--- src/rtl/video_timing_pattern.sv ---
// Raster timing generator with a selectable RGB test pattern for a TMDS transmitter.
// Every output is registered and describes the pixel addressed by the counters one edge earlier.
`timescale 1ns/1ps
module video_timing_pattern #(
  parameter int unsigned NumColActive   = 640,
  parameter int unsigned NumColFront    = 16,
  parameter int unsigned NumColSync     = 96,
  parameter int unsigned NumColBack     = 48,
  parameter int unsigned NumRowActive   = 480,
  parameter int unsigned NumRowFront    = 10,
  parameter int unsigned NumRowSync     = 2,
  parameter int unsigned NumRowBack     = 33,
  parameter logic        SyncActiveHigh = 1'b0
) (
  input  logic       clk_i,
  input  logic       rst_ni,
  input  logic [1:0] mode_i,
  output logic       de_o,
  output logic       hsync_o,
  output logic       vsync_o,
  output logic [9:0] x_o,
  output logic [9:0] y_o,
  output logic       sof_o,
  output logic [7:0] red_o,
  output logic [7:0] grn_o,
  output logic [7:0] blu_o
);

  localparam int unsigned ColTotal = NumColActive + NumColFront + NumColSync + NumColBack;
  localparam int unsigned RowTotal = NumRowActive + NumRowFront + NumRowSync + NumRowBack;
  localparam int unsigned BarWidth = NumColActive / 8;

  localparam logic [9:0]  ColLast  = 10'(ColTotal - 1);
  localparam logic [9:0]  RowLast  = 10'(RowTotal - 1);
  localparam logic [9:0]  BarLast  = 10'(BarWidth - 1);
  localparam logic [10:0] ColAct   = 11'(NumColActive);
  localparam logic [10:0] RowAct   = 11'(NumRowActive);
  localparam logic [10:0] HsStart  = 11'(NumColActive + NumColFront);
  localparam logic [10:0] HsEnd    = 11'(NumColActive + NumColFront + NumColSync);
  localparam logic [10:0] VsStart  = 11'(NumRowActive + NumRowFront);
  localparam logic [10:0] VsEnd    = 11'(NumRowActive + NumRowFront + NumRowSync);

  if ((ColTotal > 1024) || (RowTotal > 1024)) begin : g_bad_totals
    $error("video_timing_pattern: ColTotal and RowTotal must not exceed 1024");
  end
  if (((NumColActive % 8) != 0) || (NumColActive == 0)) begin : g_bad_active
    $error("video_timing_pattern: NumColActive must be a non-zero multiple of 8");
  end

  function automatic logic [23:0] bar_colour(input logic [2:0] idx);
    logic [23:0] c;
    case (idx)
      3'd0:    c = 24'hFFFFFF;
      3'd1:    c = 24'hFFFF00;
      3'd2:    c = 24'h00FFFF;
      3'd3:    c = 24'h00FF00;
      3'd4:    c = 24'hFF00FF;
      3'd5:    c = 24'hFF0000;
      3'd6:    c = 24'h0000FF;
      3'd7:    c = 24'h000000;
      default: c = 24'h000000;
    endcase
    return c;
  endfunction

  logic [9:0]  col_r, row_r, col_nxt_s, row_nxt_s;
  logic [2:0]  bar_idx_r, bar_idx_nxt_s;
  logic [9:0]  bar_pos_r, bar_pos_nxt_s;
  logic [1:0]  mode_r, mode_eff_s;
  logic [7:0]  frame_r, frame_eff_s;
  logic [10:0] col_ext_s, row_ext_s;
  logic        origin_s, de_s, hs_on_s, vs_on_s;
  logic [23:0] rgb_s;

  // Raster counter advance: column wraps at the line end, row wraps at the frame end.
  always_comb begin
    col_nxt_s = col_r + 10'd1;
    row_nxt_s = row_r;
    if (col_r == ColLast) begin
      col_nxt_s = 10'd0;
      if (row_r == RowLast) begin
        row_nxt_s = 10'd0;
      end else begin
        row_nxt_s = row_r + 10'd1;
      end
    end else begin
      row_nxt_s = row_r;
    end
  end

  // Bar index steps every BarWidth columns, restarting with each line so no divider is needed.
  always_comb begin
    bar_idx_nxt_s = bar_idx_r;
    bar_pos_nxt_s = bar_pos_r + 10'd1;
    if (col_r == ColLast) begin
      bar_idx_nxt_s = 3'd0;
      bar_pos_nxt_s = 10'd0;
    end else if (bar_pos_r == BarLast) begin
      bar_idx_nxt_s = bar_idx_r + 3'd1;
      bar_pos_nxt_s = 10'd0;
    end else begin
      bar_idx_nxt_s = bar_idx_r;
    end
  end

  // Region decode; at the frame origin the freshly sampled mode and next frame count apply at once.
  always_comb begin
    col_ext_s   = {1'b0, col_r};
    row_ext_s   = {1'b0, row_r};
    origin_s    = (col_r == 10'd0) && (row_r == 10'd0);
    de_s        = (col_ext_s < ColAct) && (row_ext_s < RowAct);
    hs_on_s     = (col_ext_s >= HsStart) && (col_ext_s < HsEnd);
    vs_on_s     = (row_ext_s >= VsStart) && (row_ext_s < VsEnd);
    mode_eff_s  = origin_s ? mode_i : mode_r;
    frame_eff_s = origin_s ? (frame_r + 8'd1) : frame_r;
  end

  // Test pattern selection, blanked outside the active region.
  always_comb begin
    rgb_s = 24'h000000;
    if (de_s) begin
      case (mode_eff_s)
        2'd0:    rgb_s = bar_colour(bar_idx_r);
        2'd1:    rgb_s = {col_r[9:2], col_r[9:2], col_r[9:2]};
        2'd2:    rgb_s = (col_r[5] ^ row_r[5]) ? 24'hFFFFFF : 24'h000000;
        2'd3:    rgb_s = {frame_eff_s, 8'h00, ~frame_eff_s};
        default: rgb_s = 24'h000000;
      endcase
    end else begin
      rgb_s = 24'h000000;
    end
  end

  // Counter, mode and frame state.
  always_ff @(posedge clk_i or negedge rst_ni) begin
    if (!rst_ni) begin
      col_r     <= 10'd0;
      row_r     <= 10'd0;
      bar_idx_r <= 3'd0;
      bar_pos_r <= 10'd0;
      mode_r    <= 2'd0;
      frame_r   <= 8'd0;
    end else begin
      col_r     <= col_nxt_s;
      row_r     <= row_nxt_s;
      bar_idx_r <= bar_idx_nxt_s;
      bar_pos_r <= bar_pos_nxt_s;
      mode_r    <= mode_eff_s;
      frame_r   <= frame_eff_s;
    end
  end

  // Output registers, all describing the same pixel.
  always_ff @(posedge clk_i or negedge rst_ni) begin
    if (!rst_ni) begin
      de_o    <= 1'b0;
      hsync_o <= ~SyncActiveHigh;
      vsync_o <= ~SyncActiveHigh;
      x_o     <= 10'd0;
      y_o     <= 10'd0;
      sof_o   <= 1'b0;
      red_o   <= 8'h00;
      grn_o   <= 8'h00;
      blu_o   <= 8'h00;
    end else begin
      de_o    <= de_s;
      hsync_o <= hs_on_s ? SyncActiveHigh : ~SyncActiveHigh;
      vsync_o <= vs_on_s ? SyncActiveHigh : ~SyncActiveHigh;
      x_o     <= col_r;
      y_o     <= row_r;
      sof_o   <= origin_s;
      red_o   <= rgb_s[23:16];
      grn_o   <= rgb_s[15:8];
      blu_o   <= rgb_s[7:0];
    end
  end

endmodule

--- config.mk ---
export PLATFORM = asap7
export DESIGN_NAME = video_timing_pattern
export DESIGN_NICKNAME = d
export VERILOG_FILES = /design/src/rtl/video_timing_pattern.sv
export SDC_FILE = /design/constraint.sdc
export NUM_CORES = 1
export LEC_CHECK = 0
export BUFFER_PORTS_ARGS = -buffer_cell BUFx2_ASAP7_75t_R
export CAP_MARGIN = 20
export CORE_UTILIZATION = 59
export CORNER = BC
export DETAILED_ROUTE_END_ITERATION = 6
export GPL_TIMING_DRIVEN = 0
export PLACE_DENSITY = 0.81
export SLEW_MARGIN = 5
export SYNTH_ARGS = -nofsm -noshare
export SYNTH_HDL_FRONTEND = slang
export SYNTH_SLANG_ARGS = --single-unit
--- constraint.sdc ---
# times in ps, capacitances in fF
create_clock -name clk_i -period 257 [get_ports clk_i]
set_input_delay 12.85 -clock clk_i [delete_from_list [all_inputs] [get_ports clk_i]]
set_output_delay 12.85 -clock clk_i [all_outputs]
set_load 0.5 [all_outputs]
==> results, run 1 <==
- The violation count after the first detailed-route iteration is slightly below 90.
- The arrival time reported for the critical path endpoint is 287 ps.
- The fraction of post-synthesis cell area in the top cell type by area is a little over half.
- Summed over all nets, wire length on M4 after detailed routing comes to 104 um.
- The count of different cell masters after synthesis is 32.
- The maximum clock frequency is 3980 MHz.
- The reg-to-reg critical path startpoint is row_r[6].
- The fraction of synthesis flops using an asynchronous set or reset pin is 100%.
- The run finished with clean final reports.
- In this run the deepest clock path goes through 2 buffers.
- The final layout contains routed wiring with a total length of 1060 um.
- The clock insertion delay at the later pin of the skew report is around 50 ps.
- Across the run, the number of max-cap violations was 0.
- The synthesized cell area is ~66 um^2.
- The number of endpoints with negative hold slack in the final report is 0.
- The number of placed instances, taps included, is 622.
- Setup repair after global routing left no endpoint under its margin.
- The HPWL after detailed placement is between 800 and 900 um.
- The TritonCTS clock tree is built.
- The die height is 12.6 um.
- In the synthesized netlist the dominant register cell turns out to be DFFASRHQNx1.
- Global routing consumed, over all layers together, 8.45% of the routing resources.
- The worst setup path is launched from a register.
- The setup slack of the worst register-to-register path is 6 ps.
- The detail route stage leaves a number of antenna-violating nets equal to 0.
- The worst reg2reg path depth is 7.
- The number of pins with negative max-slew slack in the final report is 0.
- The number of clock buffers inserted by TritonCTS is 9.
- The count of boundary I/O pins is 52.
- Dividing the detail-routed wire length by the instance count gives 1.64 um.
- The area of the die is between 150 and 200 um^2.
- The area added between synthesis and finish is 19.4%.
- The detailed router put a total of 372 um of wire on M2.
- The dominant cell type by area after synthesis is DFFASRHQNx1.
- The critical setup path kind is register to register.
- By count the netlist is led by 91 x DFFASRHQNx1, 84 x INVx1, 24 x OA31x2.
- The first-pass GRT wire length is 1790 um.
- The most critical setup path has its endpoint at blu_o[4].
- The critical path goes through AND5x2, AND3x1, BUFx6f, AND5x2, AO221x1, BUFx3, OA31x2.
- After synthesis, flip-flops and latches occupy 52.4% of the total area.
- At the worst endpoint, the required time is 292 ps.
- The routed design uses ~560 um of M3 wire.
- Each instance of the synthesized netlist takes up on average 0.163 um^2.
- The synthesis warning total is 1.
- In the final design database the tool counted roughly 570 nets.
- The detail-routed via count per cell is 6.32.
- The number of diodes added for antenna fixing is 0.
- The startpoint of the most critical setup path is row_r[6].
- The floorplan step set the die width to 12.6 um.
- The total of buffers placed on input and output ports is 51.
- The via count of the first global-routing pass is 3846.
- For this run, the detailed router's first-pass iteration total came to 4.
- The number of synthesized register bits is 91.
- Adding up every negative setup slack in the final design gives 0 ps.
- The buffer cell driving the clock tree root is BUFx2.
- For this design, the slowest cell found on the critical path is DFFASRHQNx1.
- The placer congestion estimate is 0.592.
- The worst flop-to-flop path endpoint is blu_o[4].
- The leakage power is 36.2 nW.
- The placeable core area is 108 um^2.
- The worst-case IR drop observed on VDD is about 5200 uV.
- In the post-synthesis netlist, the cell with the most instances is DFFASRHQNx1.
- The largest incremental delay on the critical path is 62 ps.
- For this run, design rule violations remaining after detail routing come to 0.
- The maximum number of pins on one net before global-route repair is 42.
- The path category of the worst min-delay check is input pin to register.
- The worst setup path is captured at a register.
- The starting density of the core is 61.0%.
- The post-route netlist has 33.2% of its cells at a drive strength greater than 1.
- The routed via count is 4104.
- In this run the tightest slew margin relative to its limit is 83.1%.
- Setup violations remaining at the end of the flow were counted as 0.
- Ranked by total cell area, the synthesized netlist is headed by DFFASRHQNx1 52%, OA31x2 8.0%, INVx1 5.6%.
- The synthesized netlist cell count is 403.
- After clock tree synthesis, the clock-pin slew on the worst setup and hold paths is ~32 ps.
- The most frequent cell on the critical path is AND5x2.
- For the pin with the worst max-slew slack, the measured transition is between 50 and 60 ps.
- The total number of clock tree sinks is 91.
- The ratio of final minimum period to clock period is 97.8%.
- The number of standard cells in the layout, taps in and fillers out is 649.
- The worst clock skew is 4.59 ps.
- The number of placement rows is 38.
- The residual overflow from global routing is 0.
- The number of H-tree levels is 3.
- The biggest fanout along the worst timing path is 9.
- The post-route minimum period is 251 ps.
- Dividing total power by cell area gives a power density of 9280 mW/mm^2.
- The post-CTS resize count is 0.
==> placed cells by master, fill, tap and decap left out <==
master       instances
AND2x2              21
AND3x1              18
AND4x1               7
AND5x1               3
AND5x2               2
AO21x1              11
AO221x1              2
AO22x1               2
AO31x2               5
AOI21x1              1
AOI22x1              8
BUFx16f              2
BUFx2               80
BUFx3                8
BUFx6f               3
BUFx8                2
DFFASRHQNx1         91
INVx1               84
INVx3                1
INVx4                1
INVx5                1
NAND2x1             14
NAND3x1              3
NOR2x1               5
OA211x2             10
OA21x2              11
OA31x2              24
OAI21x1              9
OR2x2                4
OR3x1               11
OR3x2                1
OR4x1               11
OR5x1               10
TIEHIx1             91
XNOR2x1              2
XNOR2x2              8
XOR2x2               6
==> layout make-up <==
cell class	instances	area, um^2
tap	76	2.22
tie	91	3.98
buffer	18	1.60
multi-input combinational	209	26.1
inverter	84	3.67
clock inverter	3	0.262
sequential	91	34.5
timing repair buffer	64	5.21
fill	531	29.4
clock buffer	13	1.15
==> stage by stage <==
stage	hold WS, ps	power [mW]	instance area, um^2	utilization (%)	worst slack, ps
final	6.97	0.730	78.6	72.8	5.58
after global routing	4.86	0.753	78.6	72.8	0.724
after CTS	5.93	0.733	78.4	72.6	3.34
after detailed placement	17.0	0.463	76.4	70.7	10.5
after global placement	35.7	0.459	75.7	70.1	12.6
after floorplan	-12.9	0.431	69.8	-	22.5
==> logic make-up (layout without fill, tap and decap cells) <==
group	Yosys count	after routing	share of synthesized area, %
compound gates	83	83	19.1
other cells	1	91	0.0664
buf+inv	102	182	8.01
xor+xnor	16	16	3.94
flops	91	91	52.4
simple gates	110	110	16.6
==> registers in the layout (all words and copies together) (netlist names) <==
register,flops
frame_r,8
vsync_o,1
mode_r,2
de_o,1
grn_o,8
y_o,10
col_r,10
row_r,10
bar_idx_r,3
x_o,10
hsync_o,1
red_o,8
blu_o,8
sof_o,1
bar_pos_r,10
==> critical path, delay by kind of cell, from the launching register on <==
family                 cells  cell delay (ps)
AOI/OAI and AO/OA          2               45
buffers and inverters      2               36
and+or+nand+nor            3               93
DFF                        1               62
==> what timing repair did <==
action | 4_1_cts | 5_1_grt
hold buffers | 8 | 0
endpoints found under the setup margin | 0 | 10
endpoints found under the hold margin | 93 | 0
setup buffers | 0 | 3
==> per-layer routing <==
layer  global-route usage (%)  vias up  share of wire (%)
M1                          -     1595                  -
M2                       18.6     2234                 35
M6                          0        0                  0
M3                       17.9      239                 53
M4                       2.42       36                9.8
M7                          0        -                  0
M5                       2.39        0                2.5
==> worst min path at each step <==
stage | startpoint | to | slack (ps) | depth (start not counted)
floorplan | rst_ni | hsync_o | -13 | 0
detailed placement | rst_ni | y_o[6] | 17 | 1
CTS | mode_i[1] | mode_r[1] | 6 | 4
global route | mode_i[1] | mode_r[1] | 5 | 4
global placement | mode_i[1] | mode_r[1] | 36 | 2
finish | mode_i[1] | mode_r[1] | 7 | 4
==> report_power, final <==
| group | switching, mW | internal, mW |
|---|---|---|
| combinational | 0.0460 | 0.0405 |
| clock | 0.175 | 0.100 |
| sequential | 0.00418 | 0.364 |
No activity file was read; power rests on OpenSTA's default activity.
==> run 2: changes to the inputs <==
--- a/config.mk
+++ b/config.mk
@@ -7,11 +7,13 @@
 export LEC_CHECK = 0
 export BUFFER_PORTS_ARGS = -buffer_cell BUFx2_ASAP7_75t_R
 export CAP_MARGIN = 20
-export CORE_UTILIZATION = 59
+export CELL_PAD_IN_SITES_DETAIL_PLACEMENT = 0
+export CELL_PAD_IN_SITES_GLOBAL_PLACEMENT = 1
+export CORE_UTILIZATION = 49
 export CORNER = BC
 export DETAILED_ROUTE_END_ITERATION = 6
 export GPL_TIMING_DRIVEN = 0
-export PLACE_DENSITY = 0.81
+export PLACE_DENSITY = 0.82
 export SLEW_MARGIN = 5
 export SYNTH_ARGS = -nofsm -noshare
 export SYNTH_HDL_FRONTEND = slang
==> run 2 against run 1 <==
Die area rose by 17%. Final cell count rose by 0.62%. Setup slack lost 0.25 ps. Highest routed layer unchanged.
==> results, run 2 (synthesized netlist as in run 1, its figures left out) <==
- The run finished with clean final reports.
- At the pin with the least slew margin, the transition time is 73.3 ps.
- The worst endpoint required time is 290 ps.
- Measured along the x axis, the die boundary spans 13.6 um.
- The setup slack of the worst register-to-register path is 5 ps.
- The count of boundary I/O pins is between 50 and 60.
- The combinational group share of total power is 11.3%.
- TritonCTS created 9 clock buffers.
- The top cell types in the final layout, fill and taps aside, are 91 x DFFASRHQNx1, 91 x TIEHIx1, 84 x INVx1, 72 x BUFx2, 24 x OA31x2.
- The number of standard cells in the layout, taps in and fillers out is between 600 and 700.
- The clock net in this run drives a total of 91 sinks.
- The tool flagged a number of max-cap violations equal to 0.
- The floorplan has 42 rows.
- The startpoint of the most critical setup path is row_r[6].
- Of the total power, the share spent switching nets is around 28%.
- The clock insertion delay at the later pin of the skew report is 49 ps.
- Including well taps, the total number of placed cells is 630.
- Data on the critical path arrives at its endpoint at 285 ps.
- The residual overflow from global routing is 0.
- The biggest fanout along the worst timing path is 9.
- Summed over all nets, wire length on M3 after detailed routing comes to 559 um.
- The total of buffers placed on input and output ports is 51.
- The first-pass GRT wire length is 1780 um.
- The nature of the critical path startpoint is a register.
- The via count of the first global-routing pass was 3790.
- The count of nets left with antenna violations once routing finished came out at 0.
- The signal on the critical path passes through AND5x2, AND3x1, BUFx6f, AND5x2, AO221x1, BUFx3, OA31x2.
- The ratio of final minimum period to clock period is between 90 and 100%.
- The headroom to the max-slew limit is 77.1%.
- After detailed routing, the wire length on M2 is slightly above 400 um.
- The floorplan step set the die height to 13.6 um.
- The share of total power dissipated in the clock network is 40.7%.
- The final sum of negative setup slack is 0 ps.
- The number of diodes added for antenna fixing is 0.
- The setup fix buffers added after clock tree synthesis is 0.
- The final setup violation count is 0.
- In this run the standard cell core region covers between 100 and 150 um^2.
- The critical setup path kind is register to register.
- For this run, design rule violations remaining after detail routing come to 0.
- The sequential cell fraction of total power is 48.0%.
- The leakage power is approximately 36 nW.
- The internal power of the cells totals between 0.5 and 0.6 mW.
- The routed via count is 4127.
- For the worst flop-to-flop path, the logic depth is 7.
- The area of the die is 185 um^2.
- The clock transition at the register clock pins on the worst setup and hold paths after CTS is 20 ps.
- At the end of the flow, the number of nets in the layout was 569.
- The destination of the critical timing path is blu_o[3].
- The worst flop-to-flop path endpoint is blu_o[3].
- The reg-to-reg critical path startpoint is row_r[6].
- The fraction of layout instances using a drive strength above 1 is 32.7%.
- Global routing used between 7 and 8% of the available tracks across all layers.
- The first detailed-routing pass took 4 iterations.
- The path category of the worst min-delay check is input pin to async pin.
- After detailed routing, the total wire length is 1090 um.
- The sum of net half-perimeters after detailed placement is approximately 850 um.
- The initial utilization of the core area, before any placement, comes to 50.3%.
- The TritonCTS clock tree is built.
- The library cell contributing the largest single delay on the critical path is DFFASRHQNx1.
- In this run the power spent charging and discharging nets is ~0.22 mW.
- The number of pins with negative max-slew slack in the final report came to 0.
- Entering global routing, the biggest net connects 40 pins.
- Setup repair after global routing left no endpoint under its margin.
- In this run the number of H-tree levels came out at 3.
- The layout has 718 filler cells.
- After detailed routing, the average wire length per cell comes to 1.66 um.
- In this run the clock root is driven by a BUFx4.
- The total power divided by cell area is 9730 mW/mm^2.
- The area added between synthesis and finish is 19.7%.
- For this run, the top clock speed supported by timing is between 3000 and 4000 MHz.
- The first routing iteration left approximately 140 violations.
- The number of buffers on the longest clock path is 2.
- IR analysis of the VDD net gives a maximum drop of 3170 uV.
- By instance count, the cell type seen most on the critical path is AND5x2.
- The worst clock skew is 4.52 ps.
- Detailed routing placed a total of between 80 and 90 um of wire on M4.
- The worst setup path is captured at a register.
- The number of endpoints with negative hold slack in the final report is 0.
- The largest single stage delay on the critical path is 60 ps.
- Dividing the detail-routed via count by the number of cells gives roughly 6.3.
- The routed design could run at a clock period as short as about 250 ps.
- At the end of routability-driven placement, the weighted congestion stood at between 0.5 and 0.6.
## run 2: power by group through the flow
stage          Combinational, mW  Sequential [mW]  Clock (mW)
2_1_floorplan             0.0522            0.379           0
3_3_place_gp              0.0794            0.380           0
3_5_place_dp              0.0841            0.379           0
4_1_cts                   0.0868            0.369       0.316
5_1_grt                   0.0918            0.369       0.331
6_report                  0.0866            0.369       0.312
## run 2: critical path: cells and delay by family, from the launching register on
family                 cells  cell delay, ps
flip-flops                 1              60
AND/OR/NAND/NOR            3              92
buffers and inverters      2              36
AO/OA/AOI/OAI              2              44
## run 2: worst min-delay path by stage
stage,from,endpoint,slack [ps],cells after the start
finish,rst_ni,y_o[5],6,5
CTS,mode_i[1],mode_r[1],8,4
floorplan,rst_ni,hsync_o,-13,0
global placement,mode_i[0],mode_r[0],35,2
detailed placement,rst_ni,y_o[6],20,1
global route,rst_ni,y_o[5],6,5
## run 2: through the flow
step / power [mW] / hold WS [ps] / util, % / area [um^2] / setup WS [ps]
after floorplan: 0.431 / -12.9 / - / 69.8 / 22.5
after global placement: 0.460 / 34.7 / 58.0 / 76.0 / 10.8
after detailed placement: 0.464 / 19.9 / 58.5 / 76.6 / 10.8
after CTS: 0.771 / 7.79 / 60.2 / 78.8 / 6.63
after global routing: 0.792 / 5.57 / 60.2 / 78.8 / 0.386
final: 0.767 / 6.46 / 60.2 / 78.8 / 5.33
## run 2: area by class of cell
cell class	count	area, um^2	share of cell area, %
Sequential cell	91	34.5	43.8
Multi-Input combinational cell	209	26.1	33.0
Timing Repair Buffer	61	4.94	6.27
Tie cell	91	3.98	5.05
Inverter	84	3.67	4.66
Tap cell	84	2.45	3.11
Buffer	18	1.60	2.03
Clock buffer	14	1.55	1.96
Clock inverter	1	0.0875	0.111
## run 2: layer usage
layer,GRT usage [%],vias up,part of all wire [%]
M3,15.8,197,51
M1,-,1589,-
M6,0,0,0
M4,2.31,35,7.6
M2,16.4,2306,38
M7,0,-,0
M5,2.39,0,2.8
## run 2: timing repair
action                     in CTS  in global routing
gates resized for setup         0                  0
hold buffers                    8                  0
hold endpoints to repair       21                  0
setup endpoints to repair       0                  0
